Note: the PDK is modified. The flow below ran on IHP SG13G2 with a modified .lib file, in which the cells' delays, pin capacitances and power were randomly rescaled. The results are therefore not those of the original IHP SG13G2. The other PDK files (.lef, .gds, wire RC) are unchanged.

`config.mk`:
```
export PLATFORM = ihp-sg13g2
export DESIGN_NAME = fault_recovery
export DESIGN_NICKNAME = d
export VERILOG_FILES = /design/src/rtl/fault_recovery_pkg.sv /design/src/rtl/fault_recovery_timer.sv /design/src/rtl/fault_recovery.sv
export SDC_FILE = /design/constraint.sdc
export NUM_CORES = 1
export LEC_CHECK = 0
export CORE_UTILIZATION = 30
export CTS_CLUSTER_SIZE = 8
export DETAILED_ROUTE_END_ITERATION = 10
export DONT_BUFFER_PORTS = 1
export LIB_FILES = /design/modified/sg13g2_stdcell_typ_1p20V_25C.lib
export SLEW_MARGIN = 15
export SYNTH_ARGS = -nofsm -noshare
export SYNTH_HDL_FRONTEND = slang
export SYNTH_SLANG_ARGS = --single-unit
```
`constraint.sdc`:
```
create_clock -name clk -period 1 [get_ports clk]
set_input_delay 0.1 -clock clk [delete_from_list [all_inputs] [get_ports clk]]
set_output_delay 0.1 -clock clk [all_outputs]
set_load 0.01 [all_outputs]
```
`src/rtl/fault_recovery_pkg.sv`:
```
// Shared state encoding and default timing constants for the fault recovery supervisor.
package fault_recovery_pkg;

  typedef enum logic [1:0] {
    ST_IDLE       = 2'd0,
    ST_RESET_HOLD = 2'd1,
    ST_HOLDOFF    = 2'd2,
    ST_SAFE       = 2'd3
  } state_e;

  localparam int unsigned DEF_RST_CYCLES     = 4;
  localparam int unsigned DEF_HOLDOFF_CYCLES = 8;
  localparam int unsigned DEF_MAX_RETRIES    = 2;
  localparam int unsigned DEF_CNT_LENGTH     = 4;

  function automatic int unsigned max_u(input int unsigned a, input int unsigned b);
    return (a > b) ? a : b;
  endfunction

endpackage

```
`src/rtl/fault_recovery_timer.sv`:
```
// Loadable down-counter shared by the reset-hold and holdoff phases.
module recovery_timer #(
  parameter int unsigned MAX_VAL = 8
) (
  input  logic                           clk,
  input  logic                           reset_n,
  input  logic                           load,
  input  logic [$clog2(MAX_VAL+1)-1:0]   load_val,
  output logic                           done_c
);

  localparam int unsigned W = $clog2(MAX_VAL + 1);

  logic [W-1:0] count_q;
  logic [W-1:0] count_d;

  always_comb begin
    count_d = count_q;
    if (load) begin
      count_d = load_val;
    end else if (count_q != '0) begin
      count_d = count_q - W'(1);
    end
  end

  always_ff @(posedge clk or negedge reset_n) begin
    if (!reset_n) begin
      count_q <= '0;
    end else begin
      count_q <= count_d;
    end
  end

  assign done_c = (count_q == '0);

endmodule

```
`src/rtl/fault_recovery.sv`:
```
// Watchdog-driven subsystem supervisor: bounded reset retries, then latched safe mode.
module fault_recovery
  import fault_recovery_pkg::*;
#(
  parameter int unsigned RST_CYCLES     = DEF_RST_CYCLES,
  parameter int unsigned HOLDOFF_CYCLES = DEF_HOLDOFF_CYCLES,
  parameter int unsigned MAX_RETRIES    = DEF_MAX_RETRIES,
  parameter int unsigned CNT_LENGTH     = DEF_CNT_LENGTH
) (
  input  logic                                 clk,
  input  logic                                 reset_n,
  input  logic                                 timeout,
  input  logic                                 heartbeat_ok,
  input  logic                                 clear_fault,
  output logic                                 sub_reset_n,
  output logic                                 wd_kick,
  output logic                                 safe_mode,
  output logic [$clog2(MAX_RETRIES+1)-1:0]     retry_count,
  output logic [CNT_LENGTH-1:0]                fault_total
);

  localparam int unsigned RC_W    = $clog2(MAX_RETRIES + 1);
  localparam int unsigned TMR_MAX = max_u(RST_CYCLES, HOLDOFF_CYCLES);
  localparam int unsigned TMR_W   = $clog2(TMR_MAX + 1);

  state_e               state_q, state_d;
  logic [RC_W-1:0]      retry_q, retry_d;
  logic [CNT_LENGTH-1:0] fault_q, fault_d;
  logic                 sub_reset_n_q, sub_reset_n_d;
  logic                 wd_kick_q, wd_kick_d;
  logic                 safe_mode_q, safe_mode_d;
  logic                 tmr_load;
  logic [TMR_W-1:0]     tmr_val;
  logic                 tmr_done_c;

  recovery_timer #(
    .MAX_VAL (TMR_MAX)
  ) u_timer (
    .clk      (clk),
    .reset_n  (reset_n),
    .load     (tmr_load),
    .load_val (tmr_val),
    .done_c   (tmr_done_c)
  );

  always_comb begin
    state_d  = state_q;
    retry_d  = retry_q;
    fault_d  = fault_q;
    tmr_load = 1'b0;
    tmr_val  = '0;
    unique case (state_q)
      ST_IDLE: begin
        // timeout outranks a coincident heartbeat
        if (timeout) begin
          if (fault_q != '1) begin
            fault_d = fault_q + CNT_LENGTH'(1);
          end
          if (retry_q < RC_W'(MAX_RETRIES)) begin
            state_d  = ST_RESET_HOLD;
            retry_d  = retry_q + RC_W'(1);
            tmr_load = 1'b1;
            tmr_val  = TMR_W'(RST_CYCLES - 1);
          end else begin
            state_d = ST_SAFE;
          end
        end else if (heartbeat_ok) begin
          retry_d = '0;
        end
      end
      ST_RESET_HOLD: begin
        if (tmr_done_c) begin
          state_d  = ST_HOLDOFF;
          tmr_load = 1'b1;
          tmr_val  = TMR_W'(HOLDOFF_CYCLES - 1);
        end
      end
      ST_HOLDOFF: begin
        if (tmr_done_c) begin
          state_d = ST_IDLE;
        end
      end
      ST_SAFE: begin
        if (clear_fault) begin
          state_d = ST_IDLE;
          retry_d = '0;
        end
      end
      default: begin
        state_d = ST_IDLE;
      end
    endcase

    // Outputs are registered from the next state so they align with it
    sub_reset_n_d = !((state_d == ST_RESET_HOLD) || (state_d == ST_SAFE));
    wd_kick_d     = (state_d != ST_IDLE);
    safe_mode_d   = (state_d == ST_SAFE);
  end

  always_ff @(posedge clk or negedge reset_n) begin
    if (!reset_n) begin
      state_q       <= ST_IDLE;
      retry_q       <= '0;
      fault_q       <= '0;
      sub_reset_n_q <= 1'b1;
      wd_kick_q     <= 1'b0;
      safe_mode_q   <= 1'b0;
    end else begin
      state_q       <= state_d;
      retry_q       <= retry_d;
      fault_q       <= fault_d;
      sub_reset_n_q <= sub_reset_n_d;
      wd_kick_q     <= wd_kick_d;
      safe_mode_q   <= safe_mode_d;
    end
  end

  assign sub_reset_n = sub_reset_n_q;
  assign wd_kick     = wd_kick_q;
  assign safe_mode   = safe_mode_q;
  assign retry_count = retry_q;
  assign fault_total = fault_q;

endmodule

```
`ihp-sg13g2_excerpts/config.mk`:
```
# From ihp-sg13g2/config.mk (excerpt)
# A value set with ?= is a default, which the design's own settings replace.
export DONT_USE_CELLS += \
sg13g2_lgcp_1 \
sg13g2_sighold \
sg13g2_slgcp_1 \
sg13g2_dfrbp_2
export IO_PLACER_V ?= Metal2
export IO_PLACER_H ?= Metal3
export CORE_MARGIN ?= 17.5
export PLACE_DENSITY ?= 0.65
export MIN_ROUTING_LAYER    ?= Metal2
export MAX_ROUTING_LAYER    ?= Metal5
```
`ihp-sg13g2_excerpts/tech.lef`:
```
# From ihp-sg13g2/lef/sg13g2_tech.lef (excerpt)
LAYER Metal2
  TYPE ROUTING ;
  DIRECTION VERTICAL ;
  PITCH 0.48 ;
  WIDTH 0.20 ;
END Metal2
LAYER Metal3
  TYPE ROUTING ;
  DIRECTION HORIZONTAL ;
  PITCH 0.42 ;
  WIDTH 0.20 ;
END Metal3
LAYER Metal4
  TYPE ROUTING ;
  DIRECTION VERTICAL ;
  PITCH 0.48 ;
  WIDTH 0.20 ;
END Metal4
LAYER Metal5
  TYPE ROUTING ;
  DIRECTION HORIZONTAL ;
  PITCH 0.42 ;
  WIDTH 0.20 ;
END Metal5
# From ihp-sg13g2/lef/sg13g2_stdcell.lef (excerpt)
SITE CoreSite
  CLASS CORE ;
  SIZE 0.48 BY 3.78 ;
END CoreSite
```
`ihp-sg13g2_excerpts/setRC.tcl`:
```
# From ihp-sg13g2/setRC.tcl (excerpt)
# kohm/um and pF/um, for estimates until the routed wires are extracted.
set_layer_rc -layer Metal2 -resistance 2.53519E-03 -capacitance 1.69121E-04
set_layer_rc -layer Metal3 -resistance 1.54329E-03 -capacitance 1.82832E-04
set_layer_rc -layer Metal4 -resistance 6.31424E-04 -capacitance 1.66454E-04
set_layer_rc -layer Metal5 -resistance 6.84051E-04 -capacitance 8.57431E-05
set_wire_rc -signal -resistance 2.07259E-03 -capacitance 1.73072E-04
set_wire_rc -clock -resistance 2.48603E-03 -capacitance 1.44812E-04
```
`ihp-sg13g2_excerpts/modified/cells.lib`:
```
/* Modified .lib (not the original IHP SG13G2 values) */
/* Excerpt of the modified library that the flow read. It holds, for a selection of cell families,
   the type with the most total area after synthesis (run 1). It also covers part of the worst setup
   path after synthesis (run 1). Some of that path's arcs have their delay table, with only the
   index points near the path's slews and loads. Where several tables fit an arc's edges, the
   slowest sets its delay; tables that set no delay on this path are left out. Further tables are
   examples, with their first few index points only. Other cells, attributes and tables are omitted.
   */
/* /design/modified/sg13g2_stdcell_typ_1p20V_25C.lib (modified) */
library (sg13g2_stdcell_typ_1p20V_25C) {
  delay_model : table_lookup;
  capacitive_load_unit (1,pf);
  leakage_power_unit : "1pW";
  time_unit : "1ns";
  voltage_unit : "1V";
  nom_voltage : 1.2;
  power_lut_template (POWER_7x7ds1) {
    variable_1 : input_transition_time;
    variable_2 : total_output_net_capacitance;
  }
  lu_table_template (TIMING_DELAY_7x7ds1) {
    variable_1 : input_net_transition;
    variable_2 : total_output_net_capacitance;
  }
  power_lut_template (passive_POWER_7x1ds1) {
    variable_1 : input_transition_time;
  }
  cell (sg13g2_a21oi_1) {
    area : 9.072;
    cell_leakage_power : 222.085;
    pin (Y) {
      direction : "output";
      function : "!((A1*A2)+B1)";
      timing () {
        related_pin : "A1";
        timing_sense : negative_unate;
        timing_type : combinational;
        cell_rise (TIMING_DELAY_7x7ds1) {
          index_1 ("0.0186, 0.0966, 0.174");
          index_2 ("0.001, 0.0234, 0.039");
          values ( \
            "0.0530085, 0.201934, 0.303672", \
            "0.082092, 0.238613, 0.340829", \
            "0.0980124, 0.269451, 0.372968" \
          );
        }
      }
      internal_power () {
        related_pin : "B1";
        rise_power (POWER_7x7ds1) {
          index_1 ("0.0186, 0.0966");
          index_2 ("0.001, 0.0234");
          values ( \
            "0.00238116, 0.00285625", \
            "0.00231805, 0.00259201" \
          );
        }
      }
    }
    pin (A1) {
      direction : "input";
      capacitance : 0.00331531;
    }
    pin (A2) {
      direction : "input";
      capacitance : 0.00335444;
    }
    pin (B1) {
      direction : "input";
      capacitance : 0.00316612;
    }
  }
  cell (sg13g2_and2_1) {
    area : 9.072;
    cell_leakage_power : 189.902;
    pin (X) {
      direction : "output";
      function : "(A*B)";
    }
    pin (A) {
      direction : "input";
      capacitance : 0.00292394;
    }
    pin (B) {
      direction : "input";
      capacitance : 0.00291654;
    }
  }
  cell (sg13g2_and3_2) {
    area : 12.7008;
    pin (X) {
      direction : "output";
      function : "(A*B*C)";
      timing () {
        related_pin : "C";
        timing_sense : positive_unate;
        timing_type : combinational;
        cell_rise (TIMING_DELAY_7x7ds1) {
          index_1 ("0.0186, 0.0966, 0.174");
          index_2 ("0.001, 0.0468");
          values ( \
            "0.147513, 0.252427", \
            "0.182939, 0.28818", \
            "0.209941, 0.316648" \
          );
        }
      }
    }
    pin (A) {
      direction : "input";
      capacitance : 0.00293763;
    }
    pin (B) {
      direction : "input";
      capacitance : 0.00290255;
    }
    pin (C) {
      direction : "input";
      capacitance : 0.00290702;
    }
  }
  cell (sg13g2_buf_16) {
    area : 45.36;
    cell_leakage_power : 2188.92;
    pin (X) {
      direction : "output";
      function : "A";
      timing () {
        related_pin : "A";
        timing_sense : positive_unate;
        timing_type : combinational;
        cell_fall (TIMING_DELAY_7x7ds1) {
          index_1 ("0.0186, 0.0966, 0.174");
          index_2 ("0.001, 0.3744");
          values ( \
            "0.0643854, 0.132151", \
            "0.10216, 0.171246", \
            "0.127241, 0.198409" \
          );
        }
      }
      internal_power () {
        related_pin : "A";
        rise_power (POWER_7x7ds1) {
          index_1 ("0.0186, 0.0966, 0.174");
          index_2 ("0.001, 0.3744, 0.624");
          values ( \
            "0.0827697, 0.0921089, 0.0927314", \
            "0.0814681, 0.0879504, 0.0901017", \
            "0.082794, 0.0865298, 0.0871737" \
          );
        }
      }
    }
    pin (A) {
      direction : "input";
      capacitance : 0.0168794;
    }
  }
  cell (sg13g2_dfrbpq_1) {
    area : 48.9888;
    cell_leakage_power : 694.302;
    pin (Q) {
      direction : "output";
      function : "IQ";
      timing () {
        related_pin : "CLK";
        timing_sense : non_unate;
        timing_type : rising_edge;
        cell_fall (TIMING_DELAY_7x7ds1) {
          index_1 ("0.0186, 0.0966");
          index_2 ("0.001, 0.0234");
          values ( \
            "0.178971, 0.242577", \
            "0.222597, 0.286349" \
          );
        }
      }
    }
    pin (CLK) {
      direction : "input";
      capacitance : 0.00324053;
      internal_power () {
        rise_power (passive_POWER_7x1ds1) {
          index_1 ("0.0186, 0.0966");
          values ( \
            "0.0109363, 0.0105539" \
          );
        }
      }
    }
    pin (D) {
      direction : "input";
      capacitance : 0.00166096;
    }
    pin (RESET_B) {
      direction : "input";
      capacitance : 0.00595139;
    }
    ff (IQ,IQN) {
      clear : "RESET_B'";
      clocked_on : "CLK";
      next_state : "D";
    }
  }
  cell (sg13g2_inv_1) {
    area : 5.4432;
    cell_leakage_power : 144.277;
    pin (Y) {
      direction : "output";
      function : "!(A)";
      timing () {
        related_pin : "A";
        timing_sense : negative_unate;
        timing_type : combinational;
        cell_rise (TIMING_DELAY_7x7ds1) {
          index_1 ("0.0186, 0.0966, 0.174");
          index_2 ("0.001, 0.0234, 0.039");
          values ( \
            "0.0191252, 0.0789541, 0.119167", \
            "0.0370451, 0.118462, 0.160278", \
            "0.0459971, 0.149758, 0.19645" \
          );
        }
      }
    }
    pin (A) {
      direction : "input";
      capacitance : 0.00283878;
    }
  }
  cell (sg13g2_mux2_1) {
    area : 18.144;
    cell_leakage_power : 322.704;
    pin (X) {
      direction : "output";
      function : "(!S*A0)+(S*A1)";
      timing () {
        related_pin : "S";
        timing_sense : negative_unate;
        timing_type : combinational;
        when : "(A0 * !A1)";
        cell_rise (TIMING_DELAY_7x7ds1) {
          index_1 ("0.0186, 0.0966");
          index_2 ("0.001, 0.0234, 0.039");
          values ( \
            "0.136363, 0.218069, 0.269615", \
            "0.175658, 0.257487, 0.309049" \
          );
        }
      }
    }
    pin (A0) {
      direction : "input";
      capacitance : 0.00258591;
    }
    pin (A1) {
      direction : "input";
      capacitance : 0.00268269;
    }
    pin (S) {
      direction : "input";
      capacitance : 0.00469679;
    }
  }
  cell (sg13g2_nand2_1) {
    area : 7.2576;
    cell_leakage_power : 167.366;
    pin (Y) {
      direction : "output";
      function : "!(A*B)";
    }
    pin (A) {
      direction : "input";
      capacitance : 0.00366513;
    }
    pin (B) {
      direction : "input";
      capacitance : 0.00378221;
    }
  }
  cell (sg13g2_nand2_2) {
    area : 10.8864;
    pin (Y) {
      direction : "output";
      function : "!(A*B)";
      timing () {
        related_pin : "B";
        timing_sense : negative_unate;
        timing_type : combinational;
        cell_fall (TIMING_DELAY_7x7ds1) {
          index_1 ("0.0186, 0.0966");
          index_2 ("0.001, 0.0468, 0.078");
          values ( \
            "0.036223, 0.14384, 0.215651", \
            "0.0619439, 0.183765, 0.25635" \
          );
        }
      }
    }
    pin (A) {
      direction : "input";
      capacitance : 0.00710136;
    }
    pin (B) {
      direction : "input";
      capacitance : 0.00725568;
    }
  }
  cell (sg13g2_nor2_2) {
    area : 10.8864;
    pin (Y) {
      direction : "output";
      function : "!(A+B)";
      timing () {
        related_pin : "A";
        timing_sense : negative_unate;
        timing_type : combinational;
        cell_rise (TIMING_DELAY_7x7ds1) {
          index_1 ("0.0186, 0.0966, 0.174");
          index_2 ("0.001, 0.0234, 0.039");
          values ( \
            "0.043728, 0.117885, 0.168232", \
            "0.0696282, 0.151957, 0.203187", \
            "0.0827953, 0.17841, 0.232628" \
          );
        }
      }
    }
    pin (A) {
      direction : "input";
      capacitance : 0.00620955;
    }
    pin (B) {
      direction : "input";
      capacitance : 0.00599662;
    }
  }
  cell (sg13g2_nor3_1) {
    area : 9.072;
    cell_leakage_power : 258.629;
    pin (Y) {
      direction : "output";
      function : "!(A+B+C)";
    }
    pin (A) {
      direction : "input";
      capacitance : 0.00322175;
    }
    pin (B) {
      direction : "input";
      capacitance : 0.00323382;
    }
    pin (C) {
      direction : "input";
      capacitance : 0.00310167;
    }
  }
  cell (sg13g2_o21ai_1) {
    area : 9.072;
    cell_leakage_power : 276.075;
    pin (Y) {
      direction : "output";
      function : "!((A1+A2)*B1)";
      timing () {
        related_pin : "A1";
        timing_sense : negative_unate;
        timing_type : combinational;
        cell_rise (TIMING_DELAY_7x7ds1) {
          index_1 ("0.0186, 0.0966");
          index_2 ("0.001, 0.0234, 0.039");
          values ( \
            "0.0501311, 0.16772, 0.248238", \
            "0.0715112, 0.192024, 0.272754" \
          );
        }
      }
    }
    pin (A1) {
      direction : "input";
      capacitance : 0.00411329;
    }
    pin (A2) {
      direction : "input";
      capacitance : 0.00407553;
    }
    pin (B1) {
      direction : "input";
      capacitance : 0.00391575;
    }
  }
  cell (sg13g2_or3_1) {
    area : 12.7008;
    cell_leakage_power : 149.965;
    pin (X) {
      direction : "output";
      function : "(A+B+C)";
      timing () {
        related_pin : "A";
        timing_sense : positive_unate;
        timing_type : combinational;
        cell_rise (TIMING_DELAY_7x7ds1) {
          index_1 ("0.0186, 0.0966, 0.174");
          index_2 ("0.001, 0.0234, 0.039");
          values ( \
            "0.071012, 0.145417, 0.193498", \
            "0.115986, 0.190825, 0.238862", \
            "0.146563, 0.222603, 0.270598" \
          );
        }
      }
    }
    pin (A) {
      direction : "input";
      capacitance : 0.00272394;
    }
    pin (B) {
      direction : "input";
      capacitance : 0.00265401;
    }
    pin (C) {
      direction : "input";
      capacitance : 0.00252323;
    }
  }
}
```
Results with the modified .lib:
==> The excerpt's cells in the synthesized netlist (run 1) <==
{ "synth_cell_usage": {"columns": ["lib_cell", "count", "area_um2"], "rows": [
  ["dfrbpq_1", 15, 734.8],
  ["a21oi_1", 11, 99.8],
  ["buf_16", 2, 90.7],
  ["o21ai_1", 9, 81.6],
  ["nand2_1", 8, 58.1],
  ["nor3_1", 6, 54.4],
  ["inv_1", 7, 38.1],
  ["and2_1", 2, 18.1],
  ["mux2_1", 1, 18.1],
  ["and3_2", 1, 12.7],
  ["or3_1", 1, 12.7],
  ["nand2_2", 1, 10.9],
  ["nor2_2", 1, 10.9],
  ["types not in the excerpt (6)", 14, 136.1],
  ["total", 79, 1377.1]
]} }

==> Slew, load and delay along the worst setup path after synthesis (run 1) <==
Ideal clock, no wire load.
{ "synth_path_start": {"kind": "register to register", "launch_clk_at_ns": 0.0000} }
{ "synth_path_arcs": {"columns": ["lib_cell", "pins", "edges", "input_transition_ns", "fanout", "load_cap_pF", "cell_delay_ns", "out_arrival_ns"], "rows": [
  ["dfrbpq_1", "CLK->Q", "rise->fall", 0.0000, 1, 0.0166, 0.2128, 0.2128],
  ["buf_16", "A->X", "fall->fall", 0.0687, 10, 0.0358, 0.0950, 0.3079],
  ["nor2_2", "A->Y", "fall->rise", 0.0248, 5, 0.0178, 0.1017, 0.4096],
  ["and3_2", "C->X", "rise->rise", 0.1007, 5, 0.0213, 0.2310, 0.6406],
  ["nand2_2", "B->Y", "rise->fall", 0.0816, 1, 0.0046, 0.0665, 0.7070],
  ["mux2_1", "S->X", "fall->rise", 0.0534, 1, 0.0016, 0.1563, 0.8633]
]} }
{ "synth_capture": {"t_arrival_ns": 0.8633, "t_required_ns": 0.8589, "slack_ns": -0.0044} }

Results with the modified .lib:
==> reports/results.ini, run 1 <==
[clock_tree]
clkLatencyLatePin_ns = 0.19
htree_levels = 2
cts_tree = built
numClockSinks = 15
hold_buffers = 0
clockRootBuffer = buf_2
path_clk_slew_ns = 0.06
cts_buffers = 5
clk_path_buf_depth = 2

[pwr]
p_int_uw = 1620
vdd_drop_max_uv = 7070
leakagePower_uw = 0.244
p_comb_frac = 0.286
swShare = 0.307
p_sw_uw = 718
clockPowerShare = 0.127
p_per_area_mw_per_mm2 = 1640
seqPwrFrac = 0.587

[route]
route.detailed.drc = 0
wirelength_um = 2180
avgRoutedWirePerCell_um = 24.2
drt-initial-drc-count = 27
vias_per_cell = 6.63
ant_nets = 0
via_count = 597
detail_route.first_pass.iterations = 4

[global_route]
grt_first_pass_wirelength_um = 3590
grtUsageTotal = 0.0320
grt-ovfl-total = 0
antenna_found_initial = 0
grt_max_degree = 16
grt_pass1_vias = 573

[sta]
worst_pin_slew_ns = 0.221
clock_skew_ns = 0.00615
relSlewSlack = 0.912
timing.fmax_mhz = 1080
rsz0062_at_grt = false
post-route-period-util = 0.922
period_needed_ns = 0.922
setup_viol = 0
maxSlewViolCount = 0
hold_viol_final = 0
drv_fanout = 0
tns_ns = 0

[synth]
ys_ff_latch = 15
synth_nets = 84
yosys.area.top_type = dfrbpq_1
synth_top_cell_area_share = 0.534
postSynthAreaPerCell_um2 = 17.4
synth_cells = 79
yosysWarningCount = 1
yosysUniqueCellTypes = 19
yosysSeqAreaShare = 0.534
netlist_top_cells_area = dfrbpq_1, a21oi_1, buf_16
syn_area_mm2 = 0.00138

[setup_path]
critPathRequiredTime_ns = 1.06
crit_type = reg2reg
cp_slowest_stage_delay_ns = 0.24
critPathSlowestCell = dfrbpq_2
endpoint_kind = flip-flop
r2r-end = u_timer.count_q[1]$_DFFE_PN0P_
r2r_cells = 5
timing.rr.start = u_timer.count_q[3]$_DFFE_PN0P_
crit_chain = nor4_2 > buf_2 > and2_2 > nor2_2 > nand2_1
crit_fanout = 6
r2r_setup_slack_ns = 0.08
arrival_ns = 0.98
cp-start-kind = flip-flop

[die]
die_h_um = 103
n_tap_cell = 0
io_pins = 14
core_area_mm2 = 0.00432
die_w_um = 103
die_area_mm2 = 0.0106
std_cell_rows = 17
initial_core_util = 0.319

[layout]
final_cell_area_mm2 = 0.00142
fillers = 276
antenna_cells = 0
area_growth_pct = 3.29
drive_above_1_share = 0.222
nets = 96

[placed_design]
dp_hpwl_um = 1570
place_area_mm2 = 0.00133
portBuffers = 0
place.gp.congestion = 0.461

[hold_path]
hp-class = in2async

[outcome]
status = completed

[run]
drv_cap = 0

## kinds of logic (layout without fill, tap and decap cells)
| family | count (synthesis) | after routing | synth area share |
|---|---|---|---|
| AO/OA/AOI/OAI | 20 | 20 | 0.132 |
| flip-flops | 15 | 15 | 0.534 |
| buffers and inverters | 9 | 20 | 0.0935 |
| multiplexers | 1 | 1 | 0.0132 |
| AND/OR/NAND/NOR | 34 | 34 | 0.228 |
## power groups by stage
stage	Sequential, uW	Combinational (uW)	Clock [uW]
global route	1400	747	330
finish	1370	668	298
global placement	1380	609	0
detailed placement	1390	623	0
CTS	1370	630	304
floorplan	1350	627	0
## cell usage after synthesis
master,number
nor3_1,6
or3_1,1
buf_16,2
nor2b_1,1
nand2_1,8
and3_2,1
nand2_2,1
a21oi_1,11
or2_2,1
nor2_1,3
nor2_2,1
o21ai_1,9
nand3_1,5
dfrbpq_1,15
nand2b_1,3
inv_1,7
nor4_2,1
and2_1,2
mux2_1,1
## state kept, by name, indices dropped and copies added, names as in the netlist
name / count
fault_total: 4
retry_count: 2
safe_mode: 1
state_q: 2
sub_reset_n: 1
u_timer.count_q: 4
wd_kick: 1
## per-stage QoR
step	hold slack, ns	util	instances	setup slack (ns)	total power, uW
2_1_floorplan	0.189	-	79	0.00512	1980
4_1_cts	0.0111	0.323	89	0.0537	2310
3_3_place_gp	0.216	0.309	83	0.0910	1990
3_5_place_dp	0.216	0.309	83	0.0727	2010
6_report	0.0161	0.329	90	0.0775	2340
5_1_grt	0.000991	0.329	90	0.0143	2480
## worst max-delay path: cells and delay by family (launching register included)
| kind | cells | cell delay (ns) |
|---|---|---|
| and+or+nand+nor | 4 | 0.41 |
| buffers and inverters | 1 | 0.15 |
| DFF | 1 | 0.24 |
## routing by layer
metal	global-route usage	wire length [um]	up-vias
Metal5	0	0	-
Metal4	0	39	0
Metal3	0.0529	1010	8
Metal2	0.0784	1130	289
Metal1	-	-	300
## repair_timing
action | CTS | global route
setup buffers | 0 | 1
endpoints found under the setup margin | 0 | 4
gates resized for setup | 0 | 7
## cells in the final DEF (no fill, tap or decap), types with 2 or more instances in the layout
cell type | Yosys | routed
a21oi_1 | 11 | 11
buf_1 | 0 | 5
buf_2 | 0 | 7
dfrbpq_1 | 15 | 12
dfrbpq_2 | 0 | 3
inv_1 | 7 | 7
nand2_1 | 8 | 8
nand2b_1 | 3 | 3
nand3_1 | 5 | 5
nor2_1 | 3 | 2
nor2_2 | 1 | 2
nor3_1 | 6 | 5
o21ai_1 | 9 | 9
## layout make-up
class	count	area, um^2	share of cell area
multi-input combinational	55	530	0.372
sequential	15	740	0.520
inverter	7	38.1	0.0268
clock buffer	6	59.9	0.0421
timing repair buffer	7	54.4	0.0383
## how the worst max path moves through the flow
stage | slack (ns) | cells after the start | end | from
final | 0.08 | 5 | u_timer.count_q[1]$_DFFE_PN0P_ | u_timer.count_q[3]$_DFFE_PN0P_
after CTS | 0.05 | 5 | retry_count[0]$_DFFE_PN0P_ | state_q[1]$_DFF_PN0_
after floorplan | 0.005 | 5 | fault_total[2]$_DFFE_PN0P_ | state_q[0]$_DFF_PN0_
after global placement | 0.09 | 5 | retry_count[0]$_DFFE_PN0P_ | state_q[1]$_DFF_PN0_
after detailed placement | 0.07 | 5 | retry_count[0]$_DFFE_PN0P_ | state_q[1]$_DFF_PN0_
after global routing | 0.01 | 5 | retry_count[0]$_DFFE_PN0P_ | state_q[1]$_DFF_PN0_
No activity file was read; power rests on OpenSTA's default activity.
==> inputs of run 2 (changes only) <==
Settings changed: ABC_AREA set to 1.
Results with the modified .lib:
==> run 2 against run 1 <==
Compared with the run above:
- the run now ends with max-fanout violations unresolved
- utilization rose by 1.4 points
- global-route usage fell by 0.084 points
- synthesized area down 5.5%
- critical path depth fell by 1
- die area is 3.7% lower
- non-clock buffer count grew 1
- critical path type unchanged
- critical endpoint unchanged
- largest cell class unchanged
- largest power group unchanged
==> reports/results.ini, run 2 <==
[outcome]
status = finished, violations left  ; was completed
violations = max-fanout violations

[clock_tree]
numClockSinks = 15  ; unchanged
clkLatencyLatePin_ns = 0.19  ; about the same
path_clk_slew_ns = 0.05  ; was 0.06 ns
clk_path_buf_depth = 2  ; unchanged
cts_tree = built  ; unchanged
clockRootBuffer = buf_2  ; unchanged
htree_levels = 2  ; unchanged
cts_buffers = 5  ; unchanged

[die]
die_h_um = 101  ; was 103 um
initial_core_util = 0.310  ; was 0.319
die_area_mm2 = 0.0102  ; was 0.0106 mm^2
io_pins = 14  ; unchanged
std_cell_rows = 17  ; unchanged
n_tap_cell = 0  ; unchanged
die_w_um = 101  ; was 103 um
core_area_mm2 = 0.00419  ; was 0.00432 mm^2

[route]
drt-initial-drc-count = 69  ; was 27
avgRoutedWirePerCell_um = 21.5  ; was 24.2 um
wirelength_um = 2060  ; was 2180 um
metal3_length_um = 871  ; was 1010 um
wl_metal2_um = 1170  ; was 1130 um
ant_nets = 0  ; unchanged
detail_route.first_pass.iterations = 2  ; was 4
via_count = 552  ; was 597
dr_wl_metal4_um = 26  ; was 39 um
route.detailed.drc = 0  ; unchanged
vias_per_cell = 5.75  ; was 6.63

[placed_design]
place_area_mm2 = 0.00132  ; was 0.00133 mm^2
portBuffers = 0  ; unchanged
place_inst = 85  ; was 83
place.gp.congestion = 0.478  ; was 0.461
dp_hpwl_um = 1550  ; was 1570 um
dp_slack_ns = 0.0808  ; was 0.0727 ns

[setup_path]
cp-start-kind = flip-flop  ; unchanged
crit_fanout = 4  ; was 6
cp-startpoint = u_timer.count_q[0]$_DFFE_PN0P_  ; was u_timer.count_q[3]$_DFFE_PN0P_
endpoint_kind = flip-flop  ; unchanged
critPathRequiredTime_ns = 1.05  ; was 1.06 ns
crit_type = reg2reg  ; unchanged
timing.rr.start = u_timer.count_q[0]$_DFFE_PN0P_  ; was u_timer.count_q[3]$_DFFE_PN0P_
arrival_ns = 0.94  ; was 0.98 ns

[hold_path]
hp-start = timeout
hp-class = in2reg  ; was in2async

[synth]
yosysUniqueCellTypes = 14  ; was 19
yosys.area.top_type = dfrbpq_1  ; unchanged
postSynthAreaPerCell_um2 = 15.9  ; was 17.4 um^2
synth_cells = 82  ; was 79
synth.most_common_cell = inv_1  ; was dfrbpq_1
synth_nets = 87  ; was 84
yosysWarningCount = 1  ; unchanged
synth_top_cell_area_share = 0.565  ; was 0.534
netlist_top_cells_area = dfrbpq_1, o21ai_1, inv_1  ; was dfrbpq_1, a21oi_1, buf_16
synth_top_flop_cell = dfrbpq_1  ; unchanged
yosysSeqAreaShare = 0.565  ; was 0.534
ys_ff_latch = 15  ; unchanged
synthTopCellsByCount = inv_1, o21ai_1, dfrbpq_1  ; was dfrbpq_1, a21oi_1, o21ai_1
syn_area_mm2 = 0.00130  ; was 0.00138 mm^2

[layout]
drive_above_1_share = 0.177  ; was 0.222
final_cell_area_mm2 = 0.00144  ; was 0.00142 mm^2
antenna_cells = 0  ; unchanged
final_cell_mix = inv_1, o21ai_1, dfrbpq_1  ; was dfrbpq_1, a21oi_1, o21ai_1
final_common_cell = inv_1  ; was dfrbpq_1
area_growth_pct = 10.7  ; was 3.29%
instances_no_fill = 96  ; was 90
nets = 102  ; was 96
fin_util = 0.343  ; was 0.329

[global_route]
grt_pass1_vias = 555  ; was 573
grt_max_degree = 16  ; unchanged
grt-ovfl-total = 0  ; unchanged
grt_first_pass_wirelength_um = 3330  ; was 3590 um
grtUsageTotal = 0.0312  ; was 0.0320
antenna_found_initial = 0  ; unchanged

[sta]
drv_fanout = 1  ; was 0
timing.fmax_mhz = 1120  ; was 1080 MHz
hold_viol_final = 0  ; unchanged
post-route-period-util = 0.895  ; was 0.922
rsz0062_at_grt = false  ; unchanged
maxSlewViolCount = 0  ; unchanged
worst_pin_slew_ns = 0.314  ; was 0.221 ns
clock_skew_ns = 0.00184  ; was 0.00615 ns
fin_ws_ns = 0.105  ; was 0.0775 ns
period_needed_ns = 0.895  ; was 0.922 ns
relSlewSlack = 0.875  ; was 0.912
setup_viol = 0  ; unchanged
tns_ns = 0  ; unchanged

[pwr]
vdd_drop_max_uv = 7100  ; was 7070 uV
p_per_area_mw_per_mm2 = 1510  ; was 1640 mW/mm^2
leakagePower_uw = 0.233  ; was 0.244 uW

[run]
drv_cap = 0  ; unchanged

## run 2: worst paths after layout
kind	endpoint	slack (ns)	cells after the start
max in group asynchronous	state_q[1]$_DFF_PN0_	0.28	1
min in group asynchronous	u_timer.count_q[1]$_DFFE_PN0P_	0.58	1
min	retry_count[0]$_DFFE_PN0P_	0.03	2
max reg2reg	u_timer.count_q[1]$_DFFE_PN0P_	0.10	4
min reg2reg	retry_count[0]$_DFFE_PN0P_	0.39	2
max	u_timer.count_q[1]$_DFFE_PN0P_	0.10	4
## run 2: final cells by class
| class | count | area [um^2] |
|---|---|---|
| sequential | 15 | 738 |
| fill | 276 | 2750 |
| inverter | 17 | 92.5 |
| timing repair buffer | 8 | 76.2 |
| clock buffer | 6 | 59.9 |
| multi-input combinational | 50 | 474 |
## run 2: worst max-delay path: stages (launching register included)
cell and delay, ns:
dfrbpq_1 0.26, nor3_2 0.15, buf_1 0.13, nand3_1 0.14, nand3b_1 0.08
## run 2: routing by layer
metal | GRT usage | part of all wire
Metal2 | 0.0818 | 0.56
Metal3 | 0.0476 | 0.42
Metal4 | 0 | 0.013
Metal5 | 0 | 0
## run 2: kinds of logic (layout without fill, tap and decap cells)
group,Yosys count,in the layout,synth area share
xor gates and xnor gates,2,2,0.0223
DFF,15,15,0.565
and+or+nand+nor,30,30,0.212
buffers and inverters,17,31,0.0711
AOI/OAI and AO/OA,18,18,0.130
## run 2: stage by stage
step	power, uW	hold WS [ns]
3_5_place_dp	1860	0.224
2_1_floorplan	1710	0.213
3_3_place_gp	1840	0.222
6_report	2180	0.0287
5_1_grt	2320	0.00130
4_1_cts	2160	0.0185
## run 2: what timing repair did
| item | CTS | global route |
|---|---|---|
| endpoints found under the setup margin | 0 | 8 |
| endpoints found under the hold margin | 0 | 9 |
| resized for setup | 0 | 2 |
| hold buffers | 0 | 2 |
| setup buffers | 0 | 3 |
## run 2: report_power, final
part	switching (uW)	internal [uW]	total, uW
Sequential	142	1110	1250
Clock	145	152	297
Combinational	384	244	628
==> inputs of run 3 (changes only) <==
Clock period 1 ns to 0.9 ns, I/O delays scaled along.
Results with the modified .lib:
==> run 3 against run 2 <==
Compared with the run above:
- the run now ends clean
- non-clock buffer count grew 7
- hold slack lost 0.013 ns
- design area grew 2.8%
- largest power group unchanged
- clock-buffer cell count is the same
==> reports/results.ini, run 3 (synthesis results as in run 2) <==
[sta]
drv_fanout = 0  ; was 1
rsz0062_at_grt = true  ; was false
maxSlewViolCount = 0  ; unchanged
setup_viol = 0  ; unchanged
worst_pin_slew_ns = 0.163  ; was 0.314 ns
timing.fmax_mhz = 1140  ; was 1120 MHz
relSlewSlack = 0.935  ; was 0.875
hold_viol_final = 0  ; unchanged
period_needed_ns = 0.880  ; was 0.895 ns
clock_skew_ns = 0.00803  ; was 0.00184 ns
post-route-period-util = 0.977  ; was 0.895

[die]
n_tap_cell = 0  ; unchanged
die_h_um = 101  ; unchanged
core_area_mm2 = 0.00419  ; unchanged
die_area_mm2 = 0.0102  ; unchanged
std_cell_rows = 17  ; unchanged
io_pins = 14  ; unchanged
die_w_um = 101  ; unchanged
initial_core_util = 0.310  ; unchanged

[global_route]
antenna_found_initial = 0  ; unchanged
grt_pass1_vias = 552  ; was 555
grtUsageTotal = 0.0288  ; was 0.0312
grt_max_degree = 16  ; unchanged
grt_first_pass_wirelength_um = 3200  ; was 3330 um
grt-ovfl-total = 0  ; unchanged

[setup_path]
crit_type = reg2reg  ; unchanged
cp-start-kind = flip-flop  ; unchanged
crit_fanout = 4  ; unchanged
arrival_ns = 0.92  ; was 0.94 ns
critPathRequiredTime_ns = 0.94  ; was 1.05 ns
endpoint_kind = flip-flop  ; unchanged

[route]
via_count = 587  ; was 552
detail_route.first_pass.iterations = 4  ; was 2
wl_metal2_um = 1160  ; was 1170 um
drt-initial-drc-count = 44  ; was 69
route.detailed.drc = 0  ; unchanged
metal3_length_um = 876  ; was 871 um
vias_per_cell = 5.70  ; was 5.75
dr_wl_metal4_um = 71  ; was 26 um
dr.max_layer_used = Metal4  ; unchanged
wirelength_um = 2100  ; was 2060 um
avgRoutedWirePerCell_um = 20.4  ; was 21.5 um
ant_nets = 0  ; unchanged

[pwr]
p_per_area_mw_per_mm2 = 1690  ; was 1510 mW/mm^2
vdd_drop_max_uv = 7150  ; was 7100 uV
leakagePower_uw = 0.229  ; was 0.233 uW

[clock_tree]
hold_buffers = 0  ; unchanged
cts_tree = built  ; unchanged
clockRootBuffer = buf_2  ; unchanged
cts_buffers = 5  ; unchanged
clk_path_buf_depth = 2  ; unchanged
path_clk_slew_ns = 0.06  ; was 0.05 ns
htree_levels = 2  ; unchanged
numClockSinks = 15  ; unchanged
clkLatencyLatePin_ns = 0.18  ; was 0.19 ns

[placed_design]
dp_hpwl_um = 1470  ; was 1550 um
place_inst = 92  ; was 85
place.gp.congestion = 0.477  ; was 0.478
place_area_mm2 = 0.00137  ; was 0.00132 mm^2
portBuffers = 0  ; unchanged

[layout]
area_growth_pct = 13.8  ; was 10.7%
final_cell_mix = inv_1, o21ai_1, buf_1  ; was inv_1, o21ai_1, dfrbpq_1
ff_latch_area_um2 = 742  ; was 738 um^2
drive_above_1_share = 0.204  ; was 0.177
final_cell_area_mm2 = 0.00148  ; was 0.00144 mm^2
nets = 109  ; was 102
fillers = 279  ; was 276
multi_input_area_um2 = 474  ; unchanged
antenna_cells = 0  ; unchanged
fin_util = 0.353  ; was 0.343
instances_no_fill = 103  ; was 96

[hold_path]
hp-class = in2async  ; was in2reg

[outcome]
status = completed  ; was finished, violations left

[run]
drv_cap = 0  ; unchanged

-- run 3: cell count changes in the layout (fill, tap and decap cells not counted), sizes merged --
cell         delta
buf             +9
dlygate4sd3     -2
-- run 3: through the flow --
stage | setup TNS [ns] | total power (uW) | setup WS, ns | hold WS (ns)
after CTS | 0 | 2440 | 0.0235 | 0.0206
after floorplan | 0 | 1900 | 0.0379 | 0.203
after global routing | -0.0919 | 2670 | -0.0277 | 0.00323
after global placement | 0 | 2100 | 0.0467 | 0.214
final | 0 | 2510 | 0.0203 | 0.0154
after detailed placement | 0 | 2110 | 0.0382 | 0.214
-- run 3: power breakdown --
group / total [uW] / switching [uW] / internal (uW)
logic: 819 / 488 / 330
registers: 1360 / 115 / 1240
clock network: 333 / 163 / 169
total: 2510 / 767 / 1740
-- run 3: routing by layer --
layer   GRT usage  up-vias
Metal5          0        -
Metal4          0        0
Metal3     0.0448       12
Metal2     0.0747      260
Metal1          -      315
-- run 3: layout make-up --
cell class | instances | share of cell area
Inverter | 17 | 0.0637
Timing Repair Buffer | 15 | 0.0748
Sequential cell | 15 | 0.501
Multi-Input combinational cell | 50 | 0.320
Clock buffer | 6 | 0.0404
-- run 3: critical path: stages (launching register included) --
cell and delay (ns):
dfrbpq_2 0.25, buf_1 0.10, nor3_2 0.17, o21ai_1 0.12
nand2_1 0.07, o21ai_1 0.03
-- run 3: final timing paths --
kind / end / cells past startpoint / start / slack [ns]
setup / recovery: fault_total[1]$_DFFE_PN0P_ / 5 / state_q[1]$_DFF_PN0_ / 0.02
min in group clk: retry_count[0]$_DFFE_PN0P_ / 2 / timeout / 0.02
hold reg to reg: u_timer.count_q[3]$_DFFE_PN0P_ / 2 / u_timer.count_q[3]$_DFFE_PN0P_ / 0.39
hold / removal: state_q[1]$_DFF_PN0_ / 0 / reset_n / 0.02
setup reg to reg: fault_total[1]$_DFFE_PN0P_ / 5 / state_q[1]$_DFF_PN0_ / 0.02
max in group asynchronous: sub_reset_n$_DFF_PN1_ / 0 / reset_n / 0.85
-- run 3: repair_timing --
item	in CTS	in global routing
setup endpoints to repair	0	12
setup buffers	0	5
resized for setup	0	6
